This design was run with modified .lib files in place of the original ASAP7 PDK's. Gate delays, capacitances and power were changed (see the excerpt below), so these are not the results of the original ASAP7. The PDK's .lef, .gds and wire RC files are unchanged.

### src/rtl/flag_issue_scheduler.sv
// Flag-aware issue stage: owns NZCV, tracks in-flight flag setters,
// stalls conditional instructions until flags resolve, issues with exec/annul.
module flag_issue_scheduler #(
    parameter int unsigned MAX_INFLIGHT = 3
) (
    input  logic       clk,
    input  logic       rst_n,
    input  logic       id_valid,
    input  logic [3:0] id_cond,
    input  logic       id_s,
    output logic       id_ready,
    output logic       issue_valid,
    input  logic       issue_ready,
    output logic       issue_exec,
    output logic       issue_s,
    input  logic       ex_flag_valid,
    input  logic [3:0] ex_flags,
    input  logic       flush,
    output logic [3:0] status,
    output logic       stall,
    output logic       err
);

    localparam int unsigned CNT_W = $clog2(MAX_INFLIGHT + 1);
    localparam logic [CNT_W-1:0] PEND_MAX = CNT_W'(MAX_INFLIGHT);

    typedef enum logic {ST_RUN, ST_STALL} state_t;

    state_t           r_state;
    state_t           w_state_next;
    logic [CNT_W-1:0] r_pend;
    logic             r_issue_valid;
    logic             r_issue_exec;
    logic             r_issue_s;
    logic [3:0]       r_status;
    logic             r_err;

    logic             w_needs;
    logic             w_pend_zero;
    logic             w_resolved;
    logic [3:0]       w_flags;
    logic             w_pass;
    logic             w_s_next;
    logic             w_accept;
    logic             w_inc;
    logic             w_dec;

    // ARM condition evaluation, flags ordered {N,Z,C,V}
    function automatic logic cond_pass(input logic [3:0] c, input logic [3:0] f);
        logic n, z, cf, v;
        n  = f[3];
        z  = f[2];
        cf = f[1];
        v  = f[0];
        case (c)
            4'h0:    cond_pass = z;
            4'h1:    cond_pass = !z;
            4'h2:    cond_pass = cf;
            4'h3:    cond_pass = !cf;
            4'h4:    cond_pass = n;
            4'h5:    cond_pass = !n;
            4'h6:    cond_pass = v;
            4'h7:    cond_pass = !v;
            4'h8:    cond_pass = cf & !z;
            4'h9:    cond_pass = !cf | z;
            4'hA:    cond_pass = (n == v);
            4'hB:    cond_pass = (n != v);
            4'hC:    cond_pass = !z & (n == v);
            4'hD:    cond_pass = z | (n != v);
            4'hE:    cond_pass = 1'b1;
            default: cond_pass = 1'b0;
        endcase
    endfunction

    // Flag source selection, readiness and accept
    always_comb begin
        w_needs     = (id_cond != 4'hE) && (id_cond != 4'hF);
        w_pend_zero = (r_pend == '0);
        w_resolved  = w_pend_zero || ((r_pend == CNT_W'(1)) && ex_flag_valid);
        w_flags     = w_pend_zero ? r_status : ex_flags;
        w_pass      = cond_pass(id_cond, w_flags);
        w_s_next    = id_s & w_pass;
        id_ready    = !flush
                    && (!r_issue_valid || issue_ready)
                    && (!w_needs || w_resolved)
                    && !(id_s && (r_pend == PEND_MAX) && !ex_flag_valid);
        w_accept    = id_valid & id_ready;
        w_inc       = w_accept & w_s_next;
        w_dec       = ex_flag_valid & !w_pend_zero;
    end

    // Issue slot: load on accept, hold under backpressure, drop on handshake or flush
    always_ff @(posedge clk or negedge rst_n) begin
        if (!rst_n) begin
            r_issue_valid <= 1'b0;
            r_issue_exec  <= 1'b0;
            r_issue_s     <= 1'b0;
        end else if (flush) begin
            r_issue_valid <= 1'b0;
            r_issue_exec  <= 1'b0;
            r_issue_s     <= 1'b0;
        end else if (w_accept) begin
            r_issue_valid <= 1'b1;
            r_issue_exec  <= w_pass;
            r_issue_s     <= w_s_next;
        end else if (issue_ready) begin
            r_issue_valid <= 1'b0;
            r_issue_exec  <= 1'b0;
            r_issue_s     <= 1'b0;
        end
    end

    // Pending flag-setter count, status register and sticky underflow error
    always_ff @(posedge clk or negedge rst_n) begin
        if (!rst_n) begin
            r_pend   <= '0;
            r_status <= 4'b0000;
            r_err    <= 1'b0;
        end else begin
            if (ex_flag_valid) begin
                r_status <= ex_flags;
            end
            if (ex_flag_valid && w_pend_zero) begin
                r_err <= 1'b1;
            end
            if (flush) begin
                r_pend <= '0;
            end else if (w_inc && !w_dec) begin
                r_pend <= r_pend + CNT_W'(1);
            end else if (w_dec && !w_inc) begin
                r_pend <= r_pend - CNT_W'(1);
            end
        end
    end

    // FSM state register
    always_ff @(posedge clk or negedge rst_n) begin
        if (!rst_n) begin
            r_state <= ST_RUN;
        end else begin
            r_state <= w_state_next;
        end
    end

    // FSM next state: stall only on unresolved flags, never on backpressure
    always_comb begin
        w_state_next = r_state;
        case (r_state)
            ST_RUN: begin
                if (!flush && id_valid && w_needs && !w_resolved) begin
                    w_state_next = ST_STALL;
                end
            end
            ST_STALL: begin
                if (flush || w_resolved || !id_valid) begin
                    w_state_next = ST_RUN;
                end
            end
            default: w_state_next = ST_RUN;
        endcase
    end

    assign issue_valid = r_issue_valid;
    assign issue_exec  = r_issue_exec;
    assign issue_s     = r_issue_s;
    assign status      = r_status;
    assign err         = r_err;
    assign stall       = (r_state == ST_STALL);

endmodule
### config.mk
export PLATFORM = asap7
export DESIGN_NAME = flag_issue_scheduler
export DESIGN_NICKNAME = d
export VERILOG_FILES = /design/src/rtl/flag_issue_scheduler.sv
export SDC_FILE = /design/constraint.sdc
export NUM_CORES = 1
export LEC_CHECK = 0
export BC_NLDM_LIB_FILES = /design/modified/asap7sc7p5t_AO_RVT_FF_nldm_211120.lib /design/modified/asap7sc7p5t_INVBUF_RVT_FF_nldm_220122.lib /design/modified/asap7sc7p5t_OA_RVT_FF_nldm_211120.lib /design/modified/asap7sc7p5t_SIMPLE_RVT_FF_nldm_211120.lib /design/modified/asap7sc7p5t_SEQ_RVT_FF_nldm_220123.lib
export CAP_MARGIN = 20
export CELL_PAD_IN_SITES_DETAIL_PLACEMENT = 1
export CELL_PAD_IN_SITES_GLOBAL_PLACEMENT = 1
export CORE_ASPECT_RATIO = 1.75
export CORE_MARGIN = 1.5
export CORE_UTILIZATION = 47
export CORNER = BC
export DETAILED_ROUTE_END_ITERATION = 6
export DONT_BUFFER_PORTS = 1
export GPL_ROUTABILITY_DRIVEN = 0
export PLACE_DENSITY_LB_ADDON = 0.1
export SLEW_MARGIN = 20
export SYNTH_ARGS = -nofsm -noshare
export SYNTH_HDL_FRONTEND = slang
export SYNTH_SLANG_ARGS = --single-unit
### constraint.sdc
# times in ps, capacitances in fF
create_clock -name clk -period 340 [get_ports clk]
set_clock_uncertainty 20 [all_clocks]
set_input_delay 68 -clock clk [delete_from_list [all_inputs] [get_ports clk]]
set_output_delay 68 -clock clk [all_outputs]
set_load 2 [all_outputs]
### asap7_excerpts/config.mk
# Excerpt of asap7/config.mk
# A value set with ?= is a default, which the design's own settings replace.
export DONT_USE_CELLS          = *x1p*_ASAP7* *xp*_ASAP7*
export DONT_USE_CELLS          += SDF* ICG*
export PLACE_DENSITY ?= 0.60
export MIN_ROUTING_LAYER       ?= M2
export MIN_CLK_ROUTING_LAYER   ?= M4
export MAX_ROUTING_LAYER       ?= M7
### asap7_excerpts/tech.lef
# Excerpt of asap7/lef/asap7_tech_1x_201209.lef
LAYER M1
  TYPE ROUTING ;
  DIRECTION VERTICAL ;
  PITCH 0.036 ;
  WIDTH 0.018 ;
END M1
LAYER M2
  TYPE ROUTING ;
  DIRECTION HORIZONTAL ;
  WIDTH 0.018 ;
  PITCH 0.045 0.036 ;
END M2
LAYER M3
  TYPE ROUTING ;
  DIRECTION VERTICAL ;
  PITCH 0.036 ;
  WIDTH 0.018 ;
END M3
LAYER M4
  TYPE ROUTING ;
  DIRECTION HORIZONTAL ;
  PITCH 0.048 ;
  WIDTH 0.024 ;
END M4
LAYER M5
  TYPE ROUTING ;
  DIRECTION VERTICAL ;
  PITCH 0.048 ;
  WIDTH 0.024 ;
END M5
LAYER M6
  TYPE ROUTING ;
  DIRECTION HORIZONTAL ;
  PITCH 0.064 ;
  WIDTH 0.032 ;
END M6
LAYER M7
  TYPE ROUTING ;
  DIRECTION VERTICAL ;
  PITCH 0.064 ;
  WIDTH 0.032 ;
  TYPE ROUTING ;
  DIRECTION VERTICAL ;
END M7
# Excerpt of asap7/lef/asap7sc7p5t_28_R_1x_220121a.lef
SITE asap7sc7p5t
  CLASS CORE ;
  SIZE 0.054 BY 0.270 ;
END asap7sc7p5t
### asap7_excerpts/setRC.tcl
# Excerpt of asap7/setRC.tcl
# Resistance in kohm and capacitance in fF, per um of wire. Final timing uses extracted values instead.
set_layer_rc -layer M2 -resistance 4.62311E-02 -capacitance 1.84542E-01
set_layer_rc -layer M3 -resistance 3.63251E-02 -capacitance 1.53955E-01
set_layer_rc -layer M4 -resistance 2.03083E-02 -capacitance 1.89434E-01
set_layer_rc -layer M5 -resistance 1.93005E-02 -capacitance 1.71593E-01
set_layer_rc -layer M6 -resistance 1.18619E-02 -capacitance 1.76146E-01
set_layer_rc -layer M7 -resistance 1.25311E-02 -capacitance 1.47030E-01
set_wire_rc -signal -resistance 3.23151E-02 -capacitance 1.73323E-01
set_wire_rc -clock -resistance 5.13971E-02 -capacitance 1.44549E-01
### asap7_excerpts/modified/cells.lib
/* Modified .lib (not the original ASAP7 values) */
/* Excerpt of the modified library that the flow read. Cells: for some kinds of gate, the type with
   the most instances after synthesis of run 1. Some cells of the worst setup path after layout of
   run 1 are included. Delay tables are given for some arcs of that path, cut to the rows and
   columns near its slews and loads. Of an arc's conditions, only those that set its delay on the
   path are kept. The other tables are samples, cut to their first index points. Units and nominal
   conditions, the same in each file, are given once. Other cells, attributes and tables are
   omitted. */
/* /design/modified/asap7sc7p5t_AO_RVT_FF_nldm_211120.lib (modified) */
library (asap7sc7p5t_AO_RVT_FF_nldm_211120) {
  delay_model : table_lookup;
  capacitive_load_unit (1,ff);
  leakage_power_unit : "1pW";
  time_unit : "1ps";
  voltage_unit : "1V";
  input_threshold_pct_fall : 50;
  input_threshold_pct_rise : 50;
  nom_voltage : 0.77;
  output_threshold_pct_fall : 50;
  output_threshold_pct_rise : 50;
  slew_lower_threshold_pct_fall : 10;
  slew_lower_threshold_pct_rise : 10;
  slew_upper_threshold_pct_fall : 90;
  slew_upper_threshold_pct_rise : 90;
  lu_table_template (delay_template_7x7_x1) {
    variable_1 : input_net_transition;
    variable_2 : total_output_net_capacitance;
  }
  cell (AO21x1_ASAP7_75t_R) {
    area : 0.08748;
    leakage_power () {
      value : 56.5904;
    }
    pin (Y) {
      direction : output;
      function : "(A1 * A2) + (B)";
    }
    pin (A1) {
      direction : input;
      capacitance : 0.644808;
    }
    pin (A2) {
      direction : input;
      capacitance : 0.65954;
    }
    pin (B) {
      direction : input;
      capacitance : 0.659842;
    }
  }
  cell (AO221x1_ASAP7_75t_R) {
    area : 0.1458;
    pin (Y) {
      direction : output;
      function : "(A1 * A2) + (B1 * B2) + (C)";
      timing () {
        related_pin : "C";
        timing_sense : positive_unate;
        timing_type : combinational;
        when : "(A1 * !A2 * B1 * !B2)";
        cell_fall (delay_template_7x7_x1) {
          index_1 ("10, 20, 40");
          index_2 ("0.72, 1.44");
          values ( \
            "22.3241, 24.9249", \
            "24.6098, 27.2031", \
            "28.4916, 31.1385" \
          );
        }
      }
    }
    pin (A1) {
      direction : input;
      capacitance : 0.545374;
    }
    pin (A2) {
      direction : input;
      capacitance : 0.50982;
    }
    pin (B1) {
      direction : input;
      capacitance : 0.593252;
    }
    pin (B2) {
      direction : input;
      capacitance : 0.559089;
    }
    pin (C) {
      direction : input;
      capacitance : 0.555788;
    }
  }
}
/* /design/modified/asap7sc7p5t_INVBUF_RVT_FF_nldm_220122.lib (modified) */
library (asap7sc7p5t_INVBUF_RVT_FF_nldm_211120) {
  lu_table_template (delay_template_7x7_x1) {
    variable_1 : input_net_transition;
    variable_2 : total_output_net_capacitance;
  }
  power_lut_template (power_template_7x7_x1) {
    variable_1 : input_transition_time;
    variable_2 : total_output_net_capacitance;
  }
  cell (BUFx2_ASAP7_75t_R) {
    area : 0.0729;
    leakage_power () {
      value : 56.5361;
    }
    pin (Y) {
      direction : output;
      function : "A";
      timing () {
        related_pin : "A";
        timing_sense : positive_unate;
        timing_type : combinational;
        cell_rise (delay_template_7x7_x1) {
          index_1 ("5, 10, 20");
          index_2 ("1.44, 2.88");
          values ( \
            "12.833, 15.1458", \
            "14.375, 16.6819", \
            "17.1077, 19.4002" \
          );
        }
      }
    }
    pin (A) {
      direction : input;
      capacitance : 0.559731;
    }
  }
  cell (INVx1_ASAP7_75t_R) {
    area : 0.04374;
    leakage_power () {
      value : 44.6842;
    }
    pin (Y) {
      direction : output;
      function : "!A";
      timing () {
        related_pin : "A";
        timing_sense : negative_unate;
        timing_type : combinational;
        cell_rise (delay_template_7x7_x1) {
          index_1 ("5, 10");
          index_2 ("0.72, 1.44, 2.88");
          values ( \
            "4.68473, 6.46604, 9.95413", \
            "6.01789, 7.98289, 11.4553" \
          );
        }
      }
      internal_power () {
        related_pin : "A";
        rise_power (power_template_7x7_x1) {
          index_1 ("5, 10");
          index_2 ("0.72, 1.44");
          values ( \
            "0.138941, 0.143097", \
            "0.133777, 0.136278" \
          );
        }
      }
    }
    pin (A) {
      direction : input;
      capacitance : 0.724739;
    }
  }
}
/* /design/modified/asap7sc7p5t_OA_RVT_FF_nldm_211120.lib (modified) */
library (asap7sc7p5t_OA_RVT_FF_nldm_211120) {
  lu_table_template (delay_template_7x7_x1) {
    variable_1 : input_net_transition;
    variable_2 : total_output_net_capacitance;
  }
  cell (OA21x2_ASAP7_75t_R) {
    area : 0.10206;
    leakage_power () {
      value : 146.807;
    }
    pin (Y) {
      direction : output;
      function : "(A1 * B) + (A2 * B)";
      timing () {
        related_pin : "A1";
        timing_sense : positive_unate;
        timing_type : combinational;
        cell_rise (delay_template_7x7_x1) {
          index_1 ("5, 10");
          index_2 ("1.44, 2.88, 5.76");
          values ( \
            "19.4095, 22.55, 27.9292", \
            "21.2232, 24.3643, 29.7394" \
          );
        }
      }
    }
    pin (A1) {
      direction : input;
      capacitance : 0.704927;
    }
    pin (A2) {
      direction : input;
      capacitance : 0.739279;
    }
    pin (B) {
      direction : input;
      capacitance : 0.725406;
    }
  }
}
/* /design/modified/asap7sc7p5t_SIMPLE_RVT_FF_nldm_211120.lib (modified) */
library (asap7sc7p5t_SIMPLE_RVT_FF_nldm_250407) {
  lu_table_template (delay_template_7x7) {
    variable_1 : input_net_transition;
    variable_2 : total_output_net_capacitance;
  }
  power_lut_template (power_template_7x7) {
    variable_1 : input_transition_time;
    variable_2 : total_output_net_capacitance;
  }
  cell (AND2x2_ASAP7_75t_R) {
    area : 0.08748;
    pin (Y) {
      direction : output;
      function : "(A * B)";
      timing () {
        related_pin : "B";
        timing_sense : positive_unate;
        timing_type : combinational;
        cell_rise (delay_template_7x7) {
          index_1 ("5, 10, 20");
          index_2 ("1.44, 2.88, 5.76");
          values ( \
            "10.7689, 12.6274, 15.8228", \
            "11.8455, 13.6958, 16.9012", \
            "13.8188, 15.6682, 18.8886" \
          );
        }
      }
    }
    pin (A) {
      direction : input;
      capacitance : 0.475043;
    }
    pin (B) {
      direction : input;
      capacitance : 0.484689;
    }
  }
  cell (AND3x1_ASAP7_75t_R) {
    area : 0.08748;
    cell_leakage_power : 73.5098;
    leakage_power () {
      value : 73.5098;
    }
    pin (Y) {
      direction : output;
      function : "(A * B * C)";
    }
    pin (A) {
      direction : input;
      capacitance : 0.54879;
    }
    pin (B) {
      direction : input;
      capacitance : 0.514455;
    }
    pin (C) {
      direction : input;
      capacitance : 0.54215;
    }
  }
  cell (NAND2x1_ASAP7_75t_R) {
    area : 0.08748;
    cell_leakage_power : 81.0553;
    leakage_power () {
      value : 81.0553;
    }
    pin (Y) {
      direction : output;
      function : "(!A) + (!B)";
      timing () {
        related_pin : "A";
        timing_sense : negative_unate;
        timing_type : combinational;
        cell_rise (delay_template_7x7) {
          index_1 ("5, 10, 20");
          index_2 ("0.72, 1.44, 2.88");
          values ( \
            "8.14269, 10.2451, 14.3318", \
            "9.86368, 11.9786, 16.0931", \
            "12.909, 15.4254, 19.7022" \
          );
        }
      }
      internal_power () {
        related_pin : "B";
        rise_power (power_template_7x7) {
          index_1 ("5, 10");
          index_2 ("0.72, 1.44");
          values ( \
            "0.225323, 0.246351", \
            "0.205508, 0.223752" \
          );
        }
      }
    }
    pin (A) {
      direction : input;
      capacitance : 1.21925;
    }
    pin (B) {
      direction : input;
      capacitance : 1.22102;
    }
  }
  cell (NOR2x1_ASAP7_75t_R) {
    area : 0.08748;
    cell_leakage_power : 62.8459;
    leakage_power () {
      value : 62.8459;
    }
    pin (Y) {
      direction : output;
      function : "(!A * !B)";
    }
    pin (A) {
      direction : input;
      capacitance : 1.1657;
    }
    pin (B) {
      direction : input;
      capacitance : 1.18148;
    }
  }
  cell (NOR3x1_ASAP7_75t_R) {
    area : 0.16038;
    pin (Y) {
      direction : output;
      function : "(!A * !B * !C)";
      timing () {
        related_pin : "C";
        timing_sense : negative_unate;
        timing_type : combinational;
        cell_fall (delay_template_7x7) {
          index_1 ("10, 20");
          index_2 ("0.72, 1.44, 2.88");
          values ( \
            "11.7222, 13.7385, 17.5797", \
            "14.8884, 17.0527, 20.95" \
          );
        }
      }
    }
    pin (A) {
      direction : input;
      capacitance : 1.5357;
    }
    pin (B) {
      direction : input;
      capacitance : 1.49424;
    }
    pin (C) {
      direction : input;
      capacitance : 1.4522;
    }
  }
  cell (OR2x6_ASAP7_75t_R) {
    area : 0.17496;
    pin (Y) {
      direction : output;
      function : "(A) + (B)";
      timing () {
        related_pin : "A";
        timing_sense : positive_unate;
        timing_type : combinational;
        cell_rise (delay_template_7x7) {
          index_1 ("40, 80");
          index_2 ("2.88, 5.76");
          values ( \
            "26.3714, 28.5309", \
            "32.93, 35.2212" \
          );
        }
      }
    }
    pin (A) {
      direction : input;
      capacitance : 1.06844;
    }
    pin (B) {
      direction : input;
      capacitance : 1.06388;
    }
  }
  cell (OR4x1_ASAP7_75t_R) {
    area : 0.10206;
    cell_leakage_power : 92.1916;
    leakage_power () {
      value : 92.1916;
    }
    pin (Y) {
      direction : output;
      function : "(A) + (B) + (C) + (D)";
    }
    pin (A) {
      direction : input;
      capacitance : 0.630653;
    }
    pin (B) {
      direction : input;
      capacitance : 0.589099;
    }
    pin (C) {
      direction : input;
      capacitance : 0.587841;
    }
    pin (D) {
      direction : input;
      capacitance : 0.605225;
    }
  }
  cell (TIEHIx1_ASAP7_75t_R) {
    area : 0.04374;
    cell_leakage_power : 1.107;
    leakage_power () {
      value : 1.107;
    }
    pin (H) {
      direction : output;
      function : "1";
    }
  }
  cell (XOR2x2_ASAP7_75t_R) {
    area : 0.16038;
    cell_leakage_power : 220.808;
    leakage_power () {
      value : 220.808;
    }
    pin (Y) {
      direction : output;
      function : "(A * !B) + (!A * B)";
      timing () {
        related_pin : "A";
        timing_sense : non_unate;
        timing_type : combinational;
        cell_rise (delay_template_7x7) {
          index_1 ("20, 40, 80");
          index_2 ("1.44, 2.88");
          values ( \
            "36.0967, 39.5461", \
            "41.1191, 44.5413", \
            "48.4859, 51.9174" \
          );
        }
      }
    }
    pin (A) {
      direction : input;
      capacitance : 0.965951;
    }
    pin (B) {
      direction : input;
      capacitance : 1.04929;
    }
  }
}
/* /design/modified/asap7sc7p5t_SEQ_RVT_FF_nldm_220123.lib (modified) */
library (asap7sc7p5t_SEQ_RVT_FF_nldm_220123) {
  lu_table_template (delay_template_7x7) {
    variable_1 : input_net_transition;
    variable_2 : total_output_net_capacitance;
  }
  power_lut_template (passive_power_template_7x1) {
    variable_1 : input_transition_time;
  }
  cell (DFFASRHQNx1_ASAP7_75t_R) {
    area : 0.37908;
    leakage_power () {
      value : 238.339;
    }
    pin (QN) {
      direction : output;
      function : "IQN";
      timing () {
        related_pin : "CLK";
        timing_sense : non_unate;
        timing_type : rising_edge;
        cell_rise (delay_template_7x7) {
          index_1 ("10, 20");
          index_2 ("2.88, 5.76");
          values ( \
            "55.9651, 67.286", \
            "59.1331, 70.4575" \
          );
        }
      }
    }
    pin (CLK) {
      direction : input;
      capacitance : 0.432711;
      internal_power () {
        when : "(!D * !RESETN * !SETN * !QN)";
        rise_power (passive_power_template_7x1) {
          index_1 ("5, 10, 20");
          values ( \
            "0.18063, 0.178016, 0.175485" \
          );
        }
      }
    }
    pin (D) {
      direction : input;
      capacitance : 0.536149;
    }
    pin (RESETN) {
      direction : input;
      capacitance : 0.690502;
    }
    pin (SETN) {
      direction : input;
      capacitance : 1.00144;
    }
    ff (IQN,IQNN) {
      clear : "!SETN";
      clocked_on : "CLK";
      next_state : "!D";
      preset : "!RESETN";
    }
  }
}
The following results are with the modified .lib, not the original.
## After elaboration in Yosys (flattened, before gate mapping)

Index checks and enable logic that the tools add are counted.
Widths: inputs -> output; s select.

- Register bits: 11
- Latch bits: 0
- RAM bits: 0
- Memory bits (read-only): 0
- Word-level logic and storage cells: 89
- Memories: 0

- Add/subtract/negate cells: 2
- $mul: 0
- Divide/modulo/power cells: 0
- Order comparisons: 0
- Eq/ne operators: 20
- Shift operators: 0
- Mux-type cells: 15
- Bitwise operators: 9
- Reduce and logical (&&, ||, !) cells: 36

Operators by type and width:

| operator | number |
|---|---|
| $eq 4x4->1 const B | 7 |
| $eq 4x3->1 const B | 4 |
| $pmux 1 s15 | 1 |
| $logic_not 1->1 | 14 |
| $logic_and 1x1->1 | 13 |
| $mux 1 | 9 |
| $eq 4x2->1 const B | 2 |
| $ne 4x4->1 const B | 2 |
| $and 1x1->1 | 6 |
| $mux 2 | 3 |
| $reduce_bool 3->1 | 2 |
| $logic_or 1x1->1 | 5 |
| $eq 4x1->1 const B | 1 |
| $logic_not 4->1 | 1 |
| $mux 4 | 1 |
| $add 2x1->2 const B | 1 |
| $eq 2x1->1 const B | 1 |
| $eq 2x2->1 const B | 1 |
| $logic_not 2->1 | 1 |
| $or 1x1->1 | 2 |
| $pmux 1 s2 | 1 |
| $sub 2x1->2 const B | 1 |
| $eq 1x1->1 | 1 |
| $ne 1x1->1 | 1 |
| $not 1->1 | 1 |

## Depth between registers and ports, before layout

Gate-level depths: netlist of run 1.

- Word-level depth: 13
- Depth in mapped cells: 8
- Mapped depth without buffers: 7

## Worst setup path before layout of run 1

Ideal clock, no wire load.

- Path kind: register -> register
- From: reg r_pend[1]
- To: reg r_pend[0]
- Setup time: 16.9 ps
- Data arrival time: 259.9 ps
- Path slack: 43.1 ps
- Cell stages (with the launch flop): 8
- Path buffers: 1
- Period minus slack after synthesis: 296.9 ps
- Path through: DFFASRHQNx1 > BUFx2 > NOR3x1 > OR5x1 > AO221x1 > OR5x1 > XOR2x2 > AND2x2

- Cells in the longest elaborated chain, start to end: 11
- Elaborated cells between the ends (all ways): 35

RTL lines:

| element | RTL line | RTL |
|---|---|---|
| start: declaration | 31 | `logic [CNT_W-1:0] r_pend;` |
| start signal: assignment | 129 | `r_pend <= r_pend + CNT_W'(1);` |
| start signal: assignment | 131 | `r_pend <= r_pend - CNT_W'(1);` |
| branches (longest 11 deep; another with $pmux 1 s15) | n/a |  |

Several ways; the timed one is not identified.
A chain may end at the register's enable or synchronous reset.

## Worst setup path in the final report of run 1

- From: reg r_pend[0]
- To: reg r_pend[0]

The elaborated chain is that of the path after synthesis.

## The excerpt's cells in the synthesized netlist of run 1

Instances and area:

| cell type | number | area of all instances (um^2) |
|---|---|---|
| INVx1 | 22 | 0.962 |
| NAND2x1 | 12 | 1.050 |
| DFFASRHQNx1 | 11 | 4.170 |
| AND3x1 | 9 | 0.787 |
| AO21x1 | 8 | 0.700 |
| AND2x2 | 7 | 0.612 |
| NOR2x1 | 6 | 0.525 |
| OA21x2 | 5 | 0.510 |
| OR4x1 | 4 | 0.408 |
| XOR2x2 | 3 | 0.481 |
| BUFx2 | 3 | 0.219 |
| OR2x6 | 1 | 0.175 |
| NOR3x1 | 1 | 0.160 |
| AO221x1 | 1 | 0.146 |
| TIEHIx1 | 1 | 0.044 |
| types not in the excerpt (15) | 24 | 3.266 |
| total | 118 | 14.216 |

## Cell delays on the worst setup path of the routed design of run 1

Loads are pin plus wire capacitance. Wire resistance can move a delay away from a plain table lookup.

- Path kind: register -> register
- Launch clock arrival: 30.1 ps

Arc by arc:

| cell type | pins | edges | wire delay to the input (ps) | slew at the input (ps) | output load (fF) | cell delay (ps) | output arrival (ps) |
|---|---|---|---|---|---|---|---|
| DFFASRHQNx1 | CLK -> QN | rise -> rise | 0.0 | 16.2 | 5.74 | 68.8 | 98.9 |
| OR2x6 | A -> Y | rise -> rise | 0.8 | 52.2 | 4.73 | 29.6 | 129.3 |
| NOR3x1 | C -> Y | rise -> fall | 0.5 | 12.1 | 1.30 | 14.0 | 143.7 |
| OR5x1 | D -> Y | fall -> fall | 0.2 | 22.2 | 2.81 | 46.5 | 190.4 |
| AO221x1 | C -> Y | fall -> fall | 0.2 | 25.2 | 1.40 | 28.1 | 218.7 |
| OR5x1 | C -> Y | fall -> fall | 0.1 | 12.5 | 4.02 | 47.4 | 266.1 |
| XOR2x2 | A -> Y | fall -> rise | 0.3 | 32.7 | 0.62 | 37.3 | 303.8 |
| AND2x2 | B -> Y | rise -> rise | 0.1 | 8.9 | 0.79 | 10.8 | 314.6 |

- Data arrival time: 314.7 ps
- Required time: 337.3 ps
- Path slack: 22.6 ps

The following results are with the modified .lib, not the original.
==> results.json, run 1 <==
{
  "worstSetupPathType": "register to register",
  "grt_pass1_vias": 1066,
  "use_m4": 0.0275,
  "synth_compound_area_frac": 0.258,
  "drv_cap": 0,
  "drc": 0,
  "clk_latency_ps": 30,
  "yosys.area_share.simple": 0.318,
  "grt_max_degree": 13,
  "grtUsagem2": 0.0844,
  "start_util": 0.493,
  "ant_nets": 0,
  "clkTransAtPathRegs_ps": 16,
  "cts_tree": "built",
  "drt_iter0_drc": 14,
  "setup_tns_ps": 0,
  "pin_count": 25,
  "viasPerCell": 5.89,
  "peakVddDrop_mv": 1.92,
  "crit_path_end_kind": "register",
  "synthAdderAreaFrac": 0,
  "fin_crit_ps": 317,
  "cp_max_fo": 5,
  "maxSlewViolCount": 0,
  "drtPass1Iterations": 2,
  "status": "completed",
  "area_delta_synth_final_pct": 16.1,
  "grt_usage": 0.0555,
  "overflow": 0,
  "cts_root_buf": "BUFx2",
  "relSlewSlack": 0.782,
  "core_area_um2": 28.8,
  "layout.nets": 147,
  "tightest_slew_ps": 69.7,
  "grt.busiest_layer": "M3",
  "power.leakage_nw": 9.37,
  "ys_types": 30,
  "period_share": 0.934,
  "ctsResizeCount": 0,
  "dp_slack_ps": 25.2,
  "wire_per_inst_um": 1.86,
  "rsz0062_at_grt": "no",
  "cts_buffer_depth": 2,
  "setup_ws_ps": 22.6,
  "fp-row-count": 26,
  "startpoint_type": "register",
  "final_cell_mix": "22 x INVx1, 12 x NAND2x1, 11 x DFFASRHQNx1, 11 x TIEHIx1, 9 x AND3x1",
  "die_area_um2": 73.5,
  "cts_sinks": 11,
  "whs_ps": 7.29,
  "htree_levels": 1,
  "fp.dieH_um": 10.3,
  "timing_hold_violations_final": 0,
  "async_reset_ff_frac": 1.00,
  "synth_xor_area_frac": 0.0338,
  "syn_inst": 118,
  "antenna_cells": 0,
  "setup_viol": 0,
  "fin_util": 0.573,
  "yosys_most_used_dff": "DFFASRHQNx1",
  "grt_first_pass_wirelength_um": 513,
  "synth_warnings": 1,
  "final_common_cell": "INVx1",
  "ys_ff_latch": 11,
  "wirelength_um": 340,
  "syn_area_per_cell_um2": 0.120,
  "portBuffers": 0,
  "cts_buffers": 3,
  "drive_gt1_frac": 0.229,
  "power.density_nw_per_um2": 5990,
  "fmax_mhz": 3150,
  "arrival_ps": 315,
  "hold_path.class": "input port to register",
  "vias": 1078,
  "die_w_um": 7.16,
  "netlist_area_um2": 14.2,
  "m3_usage": 0.130,
  "synth_seq_area_share": 0.293,
  "finalPower_mw": 0.0989,
  "hpwlAfterDp_um": 281,
  "synth_comb_area_leader": "simple AND/OR/NAND/NOR gates",
  "cp.required_ps": 337
}
## kinds of logic after synthesis
kind of cell,count (synthesis)
AOI/OAI and AO/OA,29
DFF,11
other,1
and+or+nand+nor,48
buffers and inverters,26
xor gates and xnor gates,3
## worst paths after layout
check	from	endpoint	slack (ps)	cells past startpoint
worst max-delay path	r_pend[0]	r_pend[0]	23	7
worst min register to register	err	err	25	1
max in group asynchronous	rst_n	status[3]	276	1
worst max register to register	r_pend[0]	r_pend[0]	23	7
min in group asynchronous	rst_n	stall	12	1
worst min-delay path	flush	r_pend[1]	7	1
## cell usage after synthesis (2+ instances only)
cell type	count	share of area
INVx1	22	0.068
NAND2x1	12	0.074
DFFASRHQNx1	11	0.29
AND3x1	9	0.055
AO21x1	8	0.049
AND2x2	7	0.043
NOR2x1	6	0.037
OA21x2	5	0.036
OR4x1	4	0.029
AOI211x1	3	0.037
AOI21x1	3	0.025
BUFx2	3	0.015
OR5x1	3	0.025
XOR2x2	3	0.034
OA211x2	2	0.016
OR2x2	2	0.012
OR3x1	2	0.012
## worst max-delay path, stage by stage (launching register included)
cell and delay, ps:
DFFASRHQNx1 69, OR2x6 30, NOR3x1 14, OR5x1 46
AO221x1 28, OR5x1 47, XOR2x2 37, AND2x2 11
## stage by stage
stage,cells,instance area (µm²)
floorplan,128,14.7
finish,183,16.5
CTS,183,16.5
global route,183,16.5
detailed placement,178,16.0
global placement,178,16.0
## report_power, final
part	total [mW]	switching (mW)	internal, mW	leakage [nW]
sequential	0.0239	0.00352	0.0204	1.52
combinational	0.0327	0.0199	0.0129	7.62
clock	0.0423	0.0174	0.0249	0.233
total	0.0989	0.0408	0.0581	9.37
## registers in the layout, indices dropped and copies added (netlist names)
| register | cells |
|---|---|
| issue_s | 1 |
| status | 4 |
| issue_exec | 1 |
| err | 1 |
| r_pend | 2 |
| stall | 1 |
| issue_valid | 1 |
## metal layers
metal / share of wire / vias up / wire length [µm]
M7: 0 / - / 0
M6: 0 / 0 / 0
M5: 0.035 / 0 / 12
M4: 0.10 / 12 / 35
M3: 0.57 / 59 / 193
M2: 0.29 / 592 / 98
M1: - / 415 / -
## area by class of cell
cell class,count,area [µm²]
multi-input combinational,80,8.68
fill,225,12.3
inverter,22,0.962
tap,52,1.52
clock buffer,4,0.452
timing repair buffer,3,0.248
sequential,11,4.17
tie,11,0.481
## repair_timing
| item | 4_1_cts | 5_1_grt |
|---|---|---|
| setup buffers | 0 | 0 |
| hold endpoints to repair | 11 | 0 |
| hold buffers | 1 | 0 |
Power figures use the tool's default switching activity.
==> run 2: changes to the inputs <==
Settings changed: CORE_UTILIZATION 47 to 45.
The following results are with the modified .lib, not the original.
==> run 2 against run 1 <==
  * Worst hold slack better by 1.1 ps
  * Critical path depth did not move
  * Final cell count rose by 1.1%
  * Maximum frequency shrank 0.23%
  * Final area grew 0.35%
  * Sequential cell count did not move
  * Worst setup slack got worse by 0.74 ps
  * Critical endpoint unchanged
  * Largest power group unchanged
  * Count of clock-buffer cells in the layout did not move
  * Routed wire length fell by 1.5%
  * Combinational power decreased by 1%
  * First-iteration DRC count rose by 29%
  * Global-route usage increased by 0.073 points
==> results.json, run 2 (synthesis results as in run 1) <==
{
  "clk_latency_ps": 30,
  "die_w_um": 7.25,
  "grt_first_pass_wirelength_um": 527,
  "fp.dieH_um": 10.4,
  "viasPerCell": 5.64,
  "m3_usage": 0.138,
  "pin_count": 25,
  "layout.nets": 147,
  "antenna_cells": 0,
  "core_area_um2": 30.7,
  "finalPower_mw": 0.0972,
  "max_stage_delay_ps": 69,
  "whs_ps": 8.42,
  "power.leakage_nw": 9.37,
  "ctsResizeCount": 0,
  "stdcell_area_um2": 16.6,
  "portBuffers": 0,
  "hold_path.class": "input port to register",
  "cp_max_fo": 5,
  "cp.required_ps": 336,
  "timing_hold_violations_final": 0,
  "peakVddDrop_mv": 2.04,
  "fp-row-count": 27,
  "power.density_nw_per_um2": 5870,
  "drive_gt1_frac": 0.229,
  "hpwlAfterDp_um": 290,
  "dp_cells": 180,
  "crit_family": "simple AND/OR/NAND/NOR gates",
  "grt.busiest_layer": "M3",
  "cp_cell_sequence": "OR2x6 > NOR3x1 > OR5x1 > AO221x1 > OR5x1 > XOR2x2 > AND2x2",
  "dpl_cell_area_um2": 16.0,
  "fillCellCount": 236,
  "fin_crit_ps": 318,
  "multi_input_area_um2": 8.68,
  "overflow": 0,
  "cts_buffer_depth": 2,
  "layoutNonFillerInstCount": 185,
  "grt_pass1_vias": 1117,
  "setup_ws_ps": 21.8,
  "final_cell_mix": "22 x INVx1, 12 x NAND2x1, 11 x DFFASRHQNx1, 11 x TIEHIx1, 9 x AND3x1",
  "fin_util": 0.539,
  "dr_wl_m3_um": 193,
  "fmax_mhz": 3140,
  "ant_nets": 0,
  "setup_viol": 0,
  "maxSlewViolCount": 0,
  "drtPass1Iterations": 2,
  "dp_slack_ps": 23.9,
  "cts_buffers": 3,
  "status": "completed",
  "die_area_um2": 75.6,
  "crit_top_cell": "OR5x1",
  "use_m4": 0.0300,
  "tightest_slew_ps": 51.8,
  "drt_iter0_drc": 18,
  "seqCellArea_um2": 4.17,
  "final_common_cell": "INVx1",
  "relSlewSlack": 0.838,
  "vias": 1043,
  "drv_cap": 0,
  "wl_m2_um": 98,
  "cts_sinks": 11,
  "clkTransAtPathRegs_ps": 16,
  "largest_reg_flops": 4,
  "drc": 0,
  "grtUsagem2": 0.0842,
  "cts_setup_buffers": 0,
  "cts_root_buf": "BUFx2",
  "worst_path_max_delay_cell": "DFFASRHQNx1",
  "setup_tns_ps": 0,
  "arrival_ps": 315,
  "startpoint_type": "register",
  "grt_max_degree": 13,
  "worstSetupPathType": "register to register",
  "rsz0062_at_grt": "no",
  "htree_levels": 1,
  "cts_tree": "built",
  "wl_m4_um": 34,
  "crit_path_end_kind": "register",
  "start_util": 0.463,
  "path_buf_inv": 0,
  "grt_usage": 0.0562,
  "wirelength_um": 335,
  "period_share": 0.936,
  "wire_per_inst_um": 1.81,
  "area_delta_synth_final_pct": 16.5
}
run 2: cell counts in the layout (fill, tap and decap cells not counted):
No cell type changed its count.
run 2: worst paths after layout:
kind                       startpoint         end  slack [ps]  cells after the start
setup / recovery            r_pend[0]   r_pend[0]          22                      7
hold / removal                  flush   r_pend[1]           8                      1
setup reg to reg            r_pend[0]   r_pend[0]          22                      7
hold reg to reg                   err         err          25                      1
max in group asynchronous       rst_n  issue_exec         274                      1
min in group asynchronous       rst_n   r_pend[1]          12                      1
run 2: timing repair:
action                                  4_1_cts  5_1_grt
endpoints found under the setup margin        0        0
endpoints found under the hold margin        11        0
hold buffers                                  1        0
run 2: final cells by class:
| type | instances | share of cell area |
|---|---|---|
| Timing Repair Buffer | 3 | 0.0150 |
| Multi-Input combinational cell | 80 | 0.524 |
| Clock buffer | 4 | 0.0273 |
| Inverter | 22 | 0.0581 |
| Sequential cell | 11 | 0.252 |
| Tap cell | 54 | 0.0951 |
| Tie cell | 11 | 0.0290 |
run 2: power by group:
part,internal [mW],switching (mW)
logic,0.0128,0.0195
clock network,0.0249,0.0161
registers,0.0204,0.00348
run 2: routing by layer:
metal	part of all wire	vias up
M5	0.027	0
M7	0	-
M6	0	0
M3	0.58	49
M1	-	415
M2	0.29	568
M4	0.10	11
run 2: worst register-to-register path, stage delays in order, from the launching register on:
cell         delay (ps)
DFFASRHQNx1          69
OR2x6                30
NOR3x1               15
OR5x1                46
AO221x1              29
OR5x1                48
XOR2x2               38
AND2x2               11
==> run 3: changes to the inputs <==
Settings changed: CORE_ASPECT_RATIO 1.75 to 1.25.
The following results are with the modified .lib, not the original.
==> run 3 against run 2 <==
  * Worst setup slack better by 14 ps
  * First-iteration DRC count is 67% higher
  * Worst hold slack better by 1.2 ps
  * Non-clock buffer count is 1 higher
  * Core utilization is 0.95 points higher
==> results.json, run 3 (synthesis results as in run 1) <==
{
  "status": "completed",
  "power.leakage_nw": 9.35,
  "start_util": 0.482,
  "r2r_end": "r_pend[0]",
  "pwr-share-comb": 0.386,
  "reg2reg_from": "r_pend[0]",
  "area_delta_synth_final_pct": 13.9,
  "cts_buffers": 3,
  "layoutNonFillerInstCount": 176,
  "p_seq_frac": 0.282,
  "stdcell_area_um2": 16.2,
  "final_common_cell": "INVx1",
  "clkTransAtPathRegs_ps": 15,
  "grt_usage": 0.0480,
  "setup_viol": 0,
  "dp_slack_ps": 33.3,
  "r2r_cells": 7,
  "cts_setup_buffers": 0,
  "startpoint_type": "register",
  "final_cell_mix": "22 x INVx1, 12 x NAND2x1, 11 x DFFASRHQNx1, 11 x TIEHIx1, 9 x AND3x1",
  "wire_per_inst_um": 1.70,
  "cts_tree": "built",
  "min_to": "r_pend[1]",
  "htree_levels": 1,
  "grt.busiest_layer": "M3",
  "overflow": 0,
  "crit_path_end_kind": "register",
  "hpwlAfterDp_um": 251,
  "power.density_nw_per_um2": 5150,
  "fmax_mhz": 3290,
  "layout.nets": 148,
  "setup_tns_ps": 0,
  "m3_usage": 0.0974,
  "portBuffers": 0,
  "die_area_um2": 74.5,
  "fin_crit_ps": 304,
  "power.switching_mw": 0.0380,
  "period_share": 0.895,
  "ant_nets": 0,
  "rsz0062_at_grt": "no",
  "fillCellCount": 234,
  "drv_cap": 0,
  "cp_max_fo": 4,
  "worstSetupPathType": "register to register",
  "arrival_ps": 300,
  "viasPerCell": 5.93,
  "finalPower_mw": 0.0835,
  "hold_path_depth": 1,
  "fp-row-count": 22,
  "grt_pass1_vias": 1014,
  "timing_hold_violations_final": 0,
  "drive_gt1_frac": 0.235,
  "setup_ws_ps": 35.7,
  "fp.dieH_um": 9.28,
  "use_m4": 0.0307,
  "cts_root_buf": "BUFx2",
  "grt_max_degree": 13,
  "grtUsagem2": 0.0896,
  "dp_cells": 171,
  "drc": 0,
  "die_w_um": 8.03,
  "cts_buffer_depth": 2,
  "clkPwrFrac": 0.332,
  "cp.required_ps": 336,
  "ff2ff_setup_slack_ps": 36,
  "dpl_cell_area_um2": 15.8,
  "vias": 1044,
  "grt_first_pass_wirelength_um": 469,
  "drt_iter0_drc": 30,
  "sw_frac_of_total": 0.454,
  "wirelength_um": 299,
  "pin_count": 25,
  "drtPass1Iterations": 3,
  "cts_sinks": 11,
  "tightest_slew_ps": 41.6,
  "antenna_cells": 0,
  "peakVddDrop_mv": 1.87,
  "core_area_um2": 29.5,
  "relSlewSlack": 0.870,
  "hp-start": "flush",
  "maxSlewViolCount": 0,
  "internal_power_mw": 0.0455,
  "hold_path.class": "input port to register",
  "largest_reg_flops": 4,
  "clk_latency_ps": 29
}
==> run 3: cell types whose count changed in the layout (fill, tap and decap cells not counted) <==
| cell | previous run | this run |
|---|---|---|
| BUFx3 | 2 | 3 |
| BUFx2 | 4 | 5 |
| BUFx12 | 1 | 0 |
==> run 3: metrics by stage <==
step / util / hold slack, ps
final: 0.549 / 9.66
after global routing: 0.549 / 7.85
after CTS: 0.549 / 8.60
after detailed placement: 0.537 / 25.7
after global placement: 0.537 / 24.6
after floorplan: - / 23.6
==> run 3: critical path: stages (launching register included) <==
cell and delay, ps:
DFFASRHQNx1 60, OR2x6 27, NOR3x1 14, OR5x1 46, AO221x1 28, OR5x1 48
XOR2x2 37, AND2x2 10
==> run 3: metal layers <==
layer  part of all wire  wire length, µm
M2                 0.36              109
M3                 0.48              143
M4                 0.11               33
M5                0.040               12
M6                    0                0
M7                    0                0
==> run 3: timing repair <==
item | CTS | global route
hold buffers | 1 | 0
endpoints found under the hold margin | 11 | 0
resized for setup | 0 | 0
==> run 3: worst max-delay path by stage <==
stage | startpoint | endpoint | depth (start not counted)
floorplan | r_pend[1] | r_pend[0] | 7
global placement | ex_flag_valid | r_pend[0] | 7
detailed placement | ex_flag_valid | r_pend[0] | 7
CTS | r_pend[0] | r_pend[0] | 7
global route | r_pend[0] | r_pend[0] | 7
finish | r_pend[0] | r_pend[0] | 7
==> run 3: final cells by class <==
class	instances	area (µm²)	area share
Clock buffer	4	0.292	0.0180
Inverter	22	0.962	0.0594
Multi-Input combinational cell	80	8.68	0.536
Sequential cell	11	4.17	0.257
Tap cell	44	1.28	0.0792
Tie cell	11	0.481	0.0297
Timing Repair Buffer	4	0.335	0.0207
==> run 3: power groups by stage <==
stage          registers, mW  clock network, mW  logic, mW
2_1_floorplan         0.0235                  0     0.0307
3_3_place_gp          0.0239                  0     0.0312
3_5_place_dp          0.0240                  0     0.0314
4_1_cts               0.0236             0.0279     0.0325
5_1_grt               0.0238             0.0294     0.0340
6_report              0.0235             0.0277     0.0323
